### config.mk
export PLATFORM = asap7
export DESIGN_NAME = control_sequencer
export DESIGN_NICKNAME = d
export VERILOG_FILES = /design/src/rtl/control_sequencer.sv
export SDC_FILE = /design/constraint.sdc
export NUM_CORES = 1
export LEC_CHECK = 0
export ABC_AREA = 0
export BUFFER_PORTS_ARGS = -buffer_cell BUFx2_ASAP7_75t_R
export CAP_MARGIN = 15
export CORE_ASPECT_RATIO = 0.75
export CORE_MARGIN = 2
export CORE_UTILIZATION = 52
export CORNER = BC
export DETAILED_ROUTE_END_ITERATION = 16
export PLACE_DENSITY = 0.87
export SLEW_MARGIN = 20
export SYNTH_ARGS = -nofsm -noshare
export SYNTH_HDL_FRONTEND = slang
export SYNTH_SLANG_ARGS = --single-unit
### constraint.sdc
# times in ps, capacitances in fF
create_clock -name Clock -period 470 [get_ports Clock]
set_clock_uncertainty 10 [all_clocks]
set_input_delay 23.5 -clock Clock [delete_from_list [all_inputs] [get_ports Clock]]
set_output_delay 23.5 -clock Clock [all_outputs]
set_load 2 [all_outputs]
### src/rtl/control_sequencer.sv
// Hardwired Moore control unit for the Datapath.
// It fetches at T0-T2, decodes IR, executes ALU register ops and stops on halt.
module control_sequencer #(
    parameter int ALU_W = 5,
    parameter int CNT_W = 16
) (
    input  logic             Clock,
    input  logic             Clear,
    input  logic             Start,
    input  logic             Mem_Ready,
    input  logic [31:0]      IR,
    output logic             PC_Out,
    output logic             ZLO_Out,
    output logic             MDR_Out,
    output logic             MAR_In,
    output logic             PC_In,
    output logic             MDR_In,
    output logic             IR_In,
    output logic             Y_In,
    output logic             Z_In,
    output logic             IncPC,
    output logic             Read,
    output logic [15:0]      R_In,
    output logic [15:0]      R_Out,
    output logic [ALU_W-1:0] CONTROL,
    output logic             Run,
    output logic             Illegal,
    output logic [CNT_W-1:0] Instr_Count
);

    typedef enum logic [2:0] {
        S_IDLE, S_T0, S_T1, S_T2, S_T3, S_T4, S_T5, S_HALT
    } state_t;

    state_t           r_state;
    state_t           w_next;
    logic [CNT_W-1:0] r_count;

    logic [4:0]  w_op;
    logic [3:0]  w_ra;
    logic [3:0]  w_rb;
    logic [3:0]  w_rc;
    logic        w_bin;
    logic        w_un;
    logic        w_halt;
    logic        w_ill;
    logic [4:0]  w_ctl;
    logic        w_retire;
    logic        w_unused;

    assign w_op     = IR[31:27];
    assign w_ra     = IR[26:23];
    assign w_rb     = IR[22:19];
    assign w_rc     = IR[18:15];
    assign w_unused = ^IR[14:0];

    assign w_bin  = (w_op <= 5'b01000);
    assign w_un   = (w_op == 5'b01001) || (w_op == 5'b01010);
    assign w_halt = (w_op == 5'b11011);
    assign w_ill  = !(w_bin || w_un || w_halt);

    // Unary ops map onto ALU codes one above their opcode
    assign w_ctl = w_bin ? w_op :
                   (w_op == 5'b01001) ? 5'b01010 : 5'b01011;

    assign w_retire = ((r_state == S_T4) && w_un) || (r_state == S_T5);

    always_ff @(posedge Clock) begin
        if (Clear) begin
            r_state <= S_IDLE;
            r_count <= '0;
        end else begin
            r_state <= w_next;
            if (w_retire) begin
                r_count <= r_count + 1'b1;
            end
        end
    end

    assign Instr_Count = r_count;

    always_comb begin
        w_next  = r_state;
        PC_Out  = 1'b0;
        ZLO_Out = 1'b0;
        MDR_Out = 1'b0;
        MAR_In  = 1'b0;
        PC_In   = 1'b0;
        MDR_In  = 1'b0;
        IR_In   = 1'b0;
        Y_In    = 1'b0;
        Z_In    = 1'b0;
        IncPC   = 1'b0;
        Read    = 1'b0;
        R_In    = '0;
        R_Out   = '0;
        CONTROL = '0;
        Illegal = 1'b0;
        Run     = (r_state != S_IDLE) && (r_state != S_HALT);
        unique case (r_state)
            S_IDLE: begin
                if (Start) w_next = S_T0;
            end
            S_T0: begin
                PC_Out = 1'b1;
                MAR_In = 1'b1;
                IncPC  = 1'b1;
                Z_In   = 1'b1;
                w_next = S_T1;
            end
            S_T1: begin
                ZLO_Out = 1'b1;
                PC_In   = 1'b1;
                Read    = 1'b1;
                MDR_In  = 1'b1;
                if (Mem_Ready) w_next = S_T2;
            end
            S_T2: begin
                MDR_Out = 1'b1;
                IR_In   = 1'b1;
                w_next  = S_T3;
            end
            S_T3: begin
                if (w_halt) begin
                    w_next = S_HALT;
                end else if (w_ill) begin
                    Illegal = 1'b1;
                    w_next  = S_T0;
                end else begin
                    R_Out = 16'(1) << w_rb;
                    if (w_bin) begin
                        Y_In = 1'b1;
                    end else begin
                        CONTROL = ALU_W'(w_ctl);
                        Z_In    = 1'b1;
                    end
                    w_next = S_T4;
                end
            end
            S_T4: begin
                if (w_un) begin
                    ZLO_Out = 1'b1;
                    R_In    = 16'(1) << w_ra;
                    w_next  = S_T0;
                end else begin
                    R_Out   = 16'(1) << w_rc;
                    CONTROL = ALU_W'(w_ctl);
                    Z_In    = 1'b1;
                    w_next  = S_T5;
                end
            end
            S_T5: begin
                ZLO_Out = 1'b1;
                R_In    = 16'(1) << w_ra;
                w_next  = S_T0;
            end
            S_HALT: begin
                w_next = S_HALT;
            end
            default: begin
                w_next = S_IDLE;
            end
        endcase
    end

endmodule

==> metrics, run 1 <==
outcome=complete, no violations; grt ovf=0; clock sinks=19; clock buffer depth=2; CTS buffer count=3; final hold violation count=0; library cells used by synthesis=37; worst min-delay path category=primary input to register; top cells by count, synth=43 x AND3x1, 41 x INVx1, 19 x DFFHQNx1; r2r setup slk=slightly below 200 ps; Final #Nets=361; Syn Std Cell Area=approximately 27 µm²; Net Sw Frac=32.87%; Site Rows=22; clock power share=roughly a quarter; IO buf count=85; Synth top area share=20.25%; leak pwr=21.80 nW; kind of critical path=register to output port; io pins=102; crit path DAT=approximately 320 ps; hold_buf cts=2; fillers=303; Syn Nets=288; critical register-to-register path startpoint=r_state[1]$_SDFFE_PP0P_; most instantiated library cell after synthesis=AND3x1; synthesized area per cell=approximately 0.11 µm²; Worst Max-Slew Pin Slew=115.2 ps; first-pass GRT wire length=1151 µm; biggest area consumer among synthesized cells=DFFHQNx1; Routability Congestion=0.5781; Synth area leaders=DFFHQNx1 20%, AND3x1 14%, INVx1 6.6%; number of global-route vias before repair=approximately 2400; Tot GR Track Use=6.764%; Synth Warn #=1; die height=10.28 µm; Rel. slew slack=64.00%; Req. time, crit path=437 ps; RSZ-0062 raised after global routing=false; pwr dens=4898 nW/µm²; cell count after synthesis=252; H-Tree Depth=1; period utilization=74.72%; overall power=0.1648 mW; Psw=0.05418 mW; CTS tree=done; Post-Route WL=749 µm; # Post-CTS Setup Buffers=0; Worst setup EP type=output port; Max VDD drop=1999 µV; max_cap viols=0; #FFs+latches synth=19; Core ar.=49.40 µm²; die area=~130 µm²; proportion of layout cells with a drive suffix above 1=a little over two fifths; via count=2608; CTS resizes=0; fin crit period=351.2 ps; Chip Width=around 12 µm; DR WL M3=333 µm; area growth from synthesis to layout=22.96%; final setup fails=0; Post-synth ARST share=0%; sequential-to-total area share from yosys stat=20.25%; initial detailed-routing violation count=109; Worst Setup EP=R_In[15]; clock latency on the worst-skew pair=35 ps; Reg clk slew, reported paths=26 ps; predominant post-synthesis flop cell=DFFHQNx1; DP HPWL=597.6 µm; Reg2Reg Depth=5; Root Buffer=BUFx2; Worst setup SP type=register; wire length on M2=250 µm; combinational share of power=between 30% and 40%; DRT antenna net count=0; reg-to-reg endpoint=Instr_Count[13]$_SDFFE_PP0P_; Total Neg Setup Slack=0 ps; Int Power=0.1106 mW; worst-path maximum fanout=18; initial core utilization=55.40%; largest net degree at the start of global routing=20; DRT Pass-1 Iters=4; fmax=around 2800 MHz; drt drc=0; M4 routed WL=~110 µm; ANT cells=0; vias per std cell=~7; wire per inst=2.035 µm; Pins Over Slew Limit=0; register share of total power=41.8%; crit path launch=r_state[1]$_SDFFE_PP0P_
==> layout by cell type, fill, tap and decap left out, drive strengths merged <==
cell / synthesis / layout
BUF: 19 / 91
INV: 44 / 44
AND3: 43 / 43
DFFHQN: 19 / 19
OA21: 14 / 14
OR3: 13 / 13
AO21: 12 / 12
NOR2: 11 / 11
AND2: 8 / 8
AO22: 7 / 7
OR4: 7 / 7
OR5: 6 / 6
OR2: 6 / 6
NAND2: 5 / 5
AND4: 5 / 5
AND5: 4 / 4
AO32: 4 / 4
AO31: 4 / 4
OA31: 3 / 3
XNOR2: 3 / 3
OAI21: 2 / 2
AOI21: 2 / 2
OAI22: 2 / 2
AOI221: 2 / 2
OA211: 2 / 2
AO33: 1 / 1
XOR2: 1 / 1
AOI211: 1 / 1
NAND3: 1 / 1
TIELO: 1 / 1
==> kinds of logic after synthesis <==
kind of cell | count (synthesis) | synth area share [%]
other | 1 | 0.1598
AO/OA/AOI/OAI | 56 | 26.21
AND/OR/NAND/NOR | 109 | 37.24
XOR/XNOR | 4 | 2.397
flip-flops | 19 | 20.25
buffers and inverters | 63 | 13.75
==> metal layers <==
layer | GRT usage, % | share of wire, %
M2 | 13.84 | 33
M3 | 12.46 | 44
M4 | 4.004 | 15
M5 | 2.892 | 6.8
M6 | 0 | 0
M7 | 0 | 0
==> how the worst min path moves through the flow <==
stage	from	end	slack, ps	cells after the start
after floorplan	Clear	Instr_Count[8]$_SDFFE_PP0P_	9	1
after global placement	Clear	Instr_Count[8]$_SDFFE_PP0P_	27	2
after detailed placement	Clear	Instr_Count[8]$_SDFFE_PP0P_	28	2
after CTS	Clear	Instr_Count[3]$_SDFFE_PP0P_	1	3
after global routing	Clear	Instr_Count[3]$_SDFFE_PP0P_	1	3
final	Clear	Instr_Count[3]$_SDFFE_PP0P_	3	3
==> registers in the layout, summed over array words and instances (netlist names) <==
signal,count
r_state,3
Instr_Count,16
==> power by group through the flow <==
stage               sequential [mW]  combinational, mW  clock [mW]
floorplan                    0.0667             0.0444           0
global placement             0.0713             0.0520           0
detailed placement           0.0713             0.0525           0
CTS                          0.0688             0.0530      0.0432
global route                 0.0691             0.0554      0.0453
finish                       0.0689             0.0528      0.0431
==> cell type report <==
cell class	count	area (µm²)	share of cell area (%)
Multi-Input combinational cell	169	18.02	53.55
Tap cell	44	1.283	3.813
Clock buffer	4	0.4520	1.343
Tie cell	1	0.04374	0.1300
Timing Repair Buffer	87	6.342	18.85
Sequential cell	19	5.540	16.46
Inverter	44	1.968	5.849
==> metrics by stage <==
step	setup WS, ps	utilization (%)	hold slack (ps)	area [µm²]	cells
after CTS	122.8	68.12	1.297	33.65	368
after global placement	165.3	66.91	27.32	33.05	362
after floorplan	246.3	-	8.765	27.37	252
after global routing	111.3	68.12	1.267	33.65	368
final	118.8	68.12	2.530	33.65	368
after detailed placement	164.0	66.91	27.88	33.05	362
==> worst max-delay path: stages, from the launching register on <==
cell and delay (ps):
DFFHQNx1 78, INVx1 33, OR3x2 36, OAI21x1 51, AND3x1 32, AND5x1 31, BUFx2 17
Power figures use the tool's default switching activity.
==> run 2: changes to the inputs <==
--- a/config.mk
+++ b/config.mk
@@ -5,15 +5,15 @@
 export SDC_FILE = /design/constraint.sdc
 export NUM_CORES = 1
 export LEC_CHECK = 0
-export ABC_AREA = 0
+export ABC_AREA = 1
 export BUFFER_PORTS_ARGS = -buffer_cell BUFx2_ASAP7_75t_R
 export CAP_MARGIN = 15
 export CORE_ASPECT_RATIO = 0.75
 export CORE_MARGIN = 2
-export CORE_UTILIZATION = 52
+export CORE_UTILIZATION = 44
 export CORNER = BC
 export DETAILED_ROUTE_END_ITERATION = 16
-export PLACE_DENSITY = 0.87
+export PLACE_DENSITY = 0.79
 export SLEW_MARGIN = 20
 export SYNTH_ARGS = -nofsm -noshare
 export SYNTH_HDL_FRONTEND = slang
==> constraint.sdc (replaced) <==
# times in ps, capacitances in fF
create_clock -name Clock -period 310 [get_ports Clock]
set_clock_uncertainty 10 [all_clocks]
set_input_delay 15.5 -clock Clock [delete_from_list [all_inputs] [get_ports Clock]]
set_output_delay 15.5 -clock Clock [all_outputs]
set_load 2 [all_outputs]
==> run 2 against run 1 <==
Effect of this change:
- sequential share of layout area decreased by 0.64 points
- global-route usage decreased by 1.1 points
- die area up 12%
- highest routed layer unchanged
==> metrics, run 2 <==
commonest non-fill, non-tap cells in the layout=91 x BUFx2, 41 x NAND2x1, 41 x AND3x1; drt drc=0; Hold WS=2.473 ps; grt ovf=0; Syn Nets=301; M4 routed WL=84 µm; multi-input logic area=around 19 µm²; commonest non-fill, non-tap cell in the layout=BUFx2; Chip Width=13.16 µm; proportion of layout cells with a drive suffix above 1=35.36%; Worst setup EP type=output port; Pins Over Slew Limit=0; fin crit period=285.3 ps; Total Neg Setup Slack=0 ps; Reg clk slew, reported paths=around 26 ps; Worst setup SP type=register; Synth area leaders=DFFHQNx1 20%, AND3x1 13%, NAND2x1 13%; wire length on M2=258 µm; vias per std cell=6.344; Rel. slew slack=74.48%; DRT antenna net count=0; Site Rows=24; kind of critical path=register to output port; clock buffer depth=2; #FFs+latches synth=19; DP HPWL=587.3 µm; area growth from synthesis to layout=26.37%; CTS buffer count=3; final hold violation count=0; initial detailed-routing violation count=39; Post-synth ARST share=0%; io pins=102; pwr dens=7458 nW/µm²; final setup fails=0; Core ar.=58.79 µm²; predominant post-synthesis flop cell=DFFHQNx1; clock sinks=19; wire per inst=1.748 µm; Syn Std Cell Area=27.70 µm²; Tot GR Track Use=5.638%; worst min-delay path category=primary input to register; initial core utilization=47.12%; Req. time, crit path=between 200 and 300 ps; RSZ-0062 raised after global routing=false; Max VDD drop=roughly 3200 µV; first-pass GRT wire length=1093 µm; leak pwr=22.06 nW; synthesized area per cell=0.1045 µm²; crit path DAT=260 ps; number of global-route vias before repair=roughly 2300; FF/Latch Area=5.540 µm²; fillers=about 340; max_cap viols=0; die area=143.1 µm²; sequential-to-total area share from yosys stat=20.00%; # Post-CTS Setup Buffers=0; via count=2493; max FFs per register=16; Worst Max-Slew Pin Slew=a little over 80 ps; largest net degree at the start of global routing=12; cell count after synthesis=265; top cells by count, synth=41 x AND3x1, 41 x NAND2x1, 36 x INVx1; die height=between 10 and 15 µm; DRT Pass-1 Iters=2; fmax=3505 MHz; ANT cells=0; period utilization=92.03%; IO buf count=85; biggest area consumer among synthesized cells=DFFHQNx1; H-Tree Depth=1; CTS tree=done; outcome=complete, no violations; DR WL M3=around 300 µm; library cells used by synthesis=29; clock latency on the worst-skew pair=roughly 35 ps; Final #Nets=382; Synth Warn #=1; Root Buffer=BUFx2; Synth top area share=20.00%; Post-Route WL=687 µm; worst-path maximum fanout=9; Routability Congestion=0.5571
[run 2: cell count changes in the layout (fill, tap and decap cells not counted), sizes merged, moves of 6 or more]
| cell | delta |
|---|---|
| AND4 | +10 |
| OR4 | -6 |
| OR2 | -6 |
| OR3 | -13 |
| OA21 | -10 |
| OR5 | -6 |
| NOR2 | +20 |
| NAND2 | +37 |
| AOI21 | +13 |
[run 2: per-stage QoR]
stage,instance area [µm²],util [%],setup slack (ps),total power [mW],cells
2_1_floorplan,27.70,-,94.11,0.1760,265
3_3_place_gp,34.34,58.41,67.34,0.1979,386
3_5_place_dp,34.34,58.41,63.92,0.1982,386
4_1_cts,35.01,59.55,25.78,0.2625,393
5_1_grt,35.01,59.55,12.51,0.2688,393
6_report,35.01,59.55,24.72,0.2611,393
[run 2: kinds of logic after synthesis]
logic type,Yosys count,synth area share (%)
AO/OA/AOI/OAI,42,17.21
XOR/XNOR,1,0.6316
other,1,0.1579
AND/OR/NAND/NOR,149,51.58
flip-flops,19,20.00
buffers and inverters,53,10.42
[run 2: report_power, final]
group | leakage [nW] | total [mW] | internal, mW | switching [mW]
registers | 3.13 | 0.104 | 0.0970 | 0.00679
logic | 18.6 | 0.0923 | 0.0390 | 0.0533
clock network | 0.359 | 0.0650 | 0.0349 | 0.0301
[run 2: final timing paths]
kind	from	end	slack, ps	depth (start not counted)
max reg2reg	r_state[2]$_SDFFE_PP0P_	Instr_Count[15]$_SDFFE_PP0P_	66	7
max	r_state[2]$_SDFFE_PP0P_	R_In[6]	25	6
min reg2reg	Instr_Count[1]$_SDFFE_PP0P_	Instr_Count[1]$_SDFFE_PP0P_	30	1
min	Clear	Instr_Count[6]$_SDFFE_PP0P_	2	3
[run 2: repair_timing]
item,CTS,global route
endpoints found under the hold margin,7,0
hold buffers,3,0
resized for setup,0,0
[run 2: cell type report]
type | instances | share of cell area (%)
clock buffers | 4 | 1.291
repair buffers | 89 | 18.58
multi-input cells | 192 | 54.94
well taps | 48 | 3.998
flip-flops and latches | 19 | 15.83
tie cells | 1 | 0.1249
inverters | 40 | 5.248
[run 2: critical path: stages (launching register included)]
cell and delay (ps):
DFFHQNx1 57, INVx1 20, AND3x4 28, AOI21x1 38
NOR2x1 38, AND2x2 25, BUFx2 15
[run 2: routing by layer]
metal | share of wire (%) | vias up | GRT usage (%)
M1 | - | 1028 | -
M2 | 38 | 1251 | 12.05
M3 | 44 | 165 | 10.05
M4 | 12 | 49 | 3.172
M5 | 6.1 | 0 | 2.329
M6 | 0 | 0 | 0
M7 | 0 | - | 0
==> run 3: changes to the inputs <==
--- a/config.mk
+++ b/config.mk
@@ -5,7 +5,6 @@
 export SDC_FILE = /design/constraint.sdc
 export NUM_CORES = 1
 export LEC_CHECK = 0
-export ABC_AREA = 1
 export BUFFER_PORTS_ARGS = -buffer_cell BUFx2_ASAP7_75t_R
 export CAP_MARGIN = 15
 export CORE_ASPECT_RATIO = 0.75
==> run 3 against run 2 <==
Effect of this change:
- via count is 5.4% higher
- utilization decreased by 1.2 points
- worst setup slack improved by 21 ps
- clock-buffer cell count stayed put
- hold slack lost 0.70 ps
- combinational power fell by 2%
- first-iteration DRC count is 120% higher
==> metrics, run 3 (synthesis gave the netlist of run 1 again) <==
Req. time, crit path=285 ps; Net Sw Frac=about a third; overall power=between 0.2 and 0.3 mW; worst-path maximum fanout=19; largest net degree at the start of global routing=20; Final #Nets=between 300 and 400; commonest non-fill, non-tap cells in the layout=90 x BUFx2, 43 x AND3x1, 41 x INVx1; kind of critical path=register to output port; Core ar.=58.44 µm²; Pins Over Slew Limit=0; design area=34.12 µm²; combinational share of power=35.7%; Psw=0.08308 mW; Post-Route WL=754 µm; clock buffer depth=2; Root Buffer=BUFx2; wire per inst=2.005 µm; CTS buffer count=3; fillers=336; leak pwr=22.22 nW; Worst setup EP type=output port; Site Rows=24; pwr dens=7412 nW/µm²; outcome=complete, no violations; initial core utilization=46.83%; reg-to-reg endpoint=Instr_Count[13]$_SDFFE_PP0P_; Total Neg Setup Slack=0 ps; io pins=approximately 100; M4 routed WL=123 µm; DR WL M3=319 µm; period utilization=85.41%; drt drc=0; die area=141.9 µm²; max FFs per register=16; CTS resizes=0; max_cap viols=0; Worst Setup EP=R_In[2]; final hold violation count=0; clock latency on the worst-skew pair=about 35 ps; via count=2628; proportion of layout cells with a drive suffix above 1=43.60%; crit path launch=r_state[2]$_SDFFE_PP0P_; vias per std cell=approximately 7; number of global-route vias before repair=between 2000 and 2500; critical register-to-register path startpoint=Instr_Count[2]$_SDFFE_PP0P_; wire length on M2=270 µm; die height=10.83 µm; fmax=3777 MHz; Int Power=0.1698 mW; clock power share=between 20% and 30%; clock sinks=19; Chip Width=13.11 µm; crit path DAT=239 ps; commonest non-fill, non-tap cell in the layout=BUFx2; register share of total power=approximately two fifths; RSZ-0062 raised after global routing=false; Reg2Reg Depth=5; DP HPWL=605.3 µm; grt ovf=0; Reg clk slew, reported paths=24 ps; Tot GR Track Use=under 10%; area growth from synthesis to layout=24.67%; Rel. slew slack=75.81%; Worst Max-Slew Pin Slew=77.40 ps; worst min-delay path category=primary input to register; first-pass GRT wire length=1160 µm; final setup fails=0; CTS tree=done; Routability Congestion=0.5918; initial detailed-routing violation count=84; fin crit period=264.8 ps; Core Util, Final=58.38%; DP Area=33.52 µm²; IO buf count=85; ANT cells=0; Max VDD drop=2022 µV; r2r setup slk=about 86 ps; H-Tree Depth=1; Worst setup SP type=register; DRT Pass-1 Iters=3; DRT antenna net count=0
-- run 3: cell count changes in the layout (fill, tap and decap cells not counted), sizes merged, moves of 6 or more --
cell / before / now
AND4: 15 / 5
AOI21: 15 / 2
NAND2: 42 / 5
NOR2: 31 / 11
OA21: 4 / 14
OR2: 0 / 6
OR3: 0 / 13
OR4: 1 / 7
OR5: 0 / 6
-- run 3: how the worst min path moves through the flow --
stage,start,end,slack (ps),cells past startpoint
3_5_place_dp,Clear,Instr_Count[8]$_SDFFE_PP0P_,20,2
4_1_cts,Start,r_state[1]$_SDFFE_PP0P_,0.5,3
6_report,Start,r_state[1]$_SDFFE_PP0P_,2,3
3_3_place_gp,Clear,Instr_Count[8]$_SDFFE_PP0P_,20,2
2_1_floorplan,Clear,Instr_Count[8]$_SDFFE_PP0P_,0.8,1
5_1_grt,Start,r_state[1]$_SDFFE_PP0P_,0.4,3
-- run 3: stage by stage --
step                cells  hold slack [ps]  setup slack, ps
CTS                   376           0.4544            43.19
global route          376           0.4406            38.14
finish                376            1.770            45.23
global placement      370            19.77            72.52
detailed placement    370            19.79            69.74
floorplan             252           0.7649            94.33
-- run 3: power by group through the flow --
stage                     sequential (mW)  clock, mW  combinational (mW)
final                              0.0970     0.0655              0.0904
after global routing               0.0972     0.0692              0.0946
after CTS                          0.0970     0.0667              0.0909
after detailed placement            0.101          0              0.0901
after global placement              0.101          0              0.0894
after floorplan                     0.101          0              0.0673
-- run 3: layout make-up --
| class | count | area [µm²] | share of cell area [%] |
|---|---|---|---|
| clock buffers | 4 | 0.4520 | 1.325 |
| repair buffers | 91 | 6.692 | 19.62 |
| well taps | 48 | 1.400 | 4.103 |
| tie cells | 1 | 0.04374 | 0.1282 |
| inverters | 44 | 1.968 | 5.769 |
| multi-input cells | 169 | 18.02 | 52.82 |
| flip-flops and latches | 19 | 5.540 | 16.24 |
-- run 3: critical path: stages (launching register included) --
cell and delay [ps]:
DFFHQNx1 67, OR3x2 37, OA21x2 36, OR5x1 41
INVx2 6, BUFx2 15
-- run 3: layer usage --
metal	share of wire [%]	global-route usage, %
M2	36	12.99
M3	42	10.72
M4	16	4.405
M5	5.3	2.189
M6	0	0
M7	0	0
-- run 3: repair_timing --
item / 4_1_cts / 5_1_grt
setup endpoints to repair: 0 / 0
hold buffers: 2 / 0
hold endpoints to repair: 4 / 0
setup buffers: 0 / 0
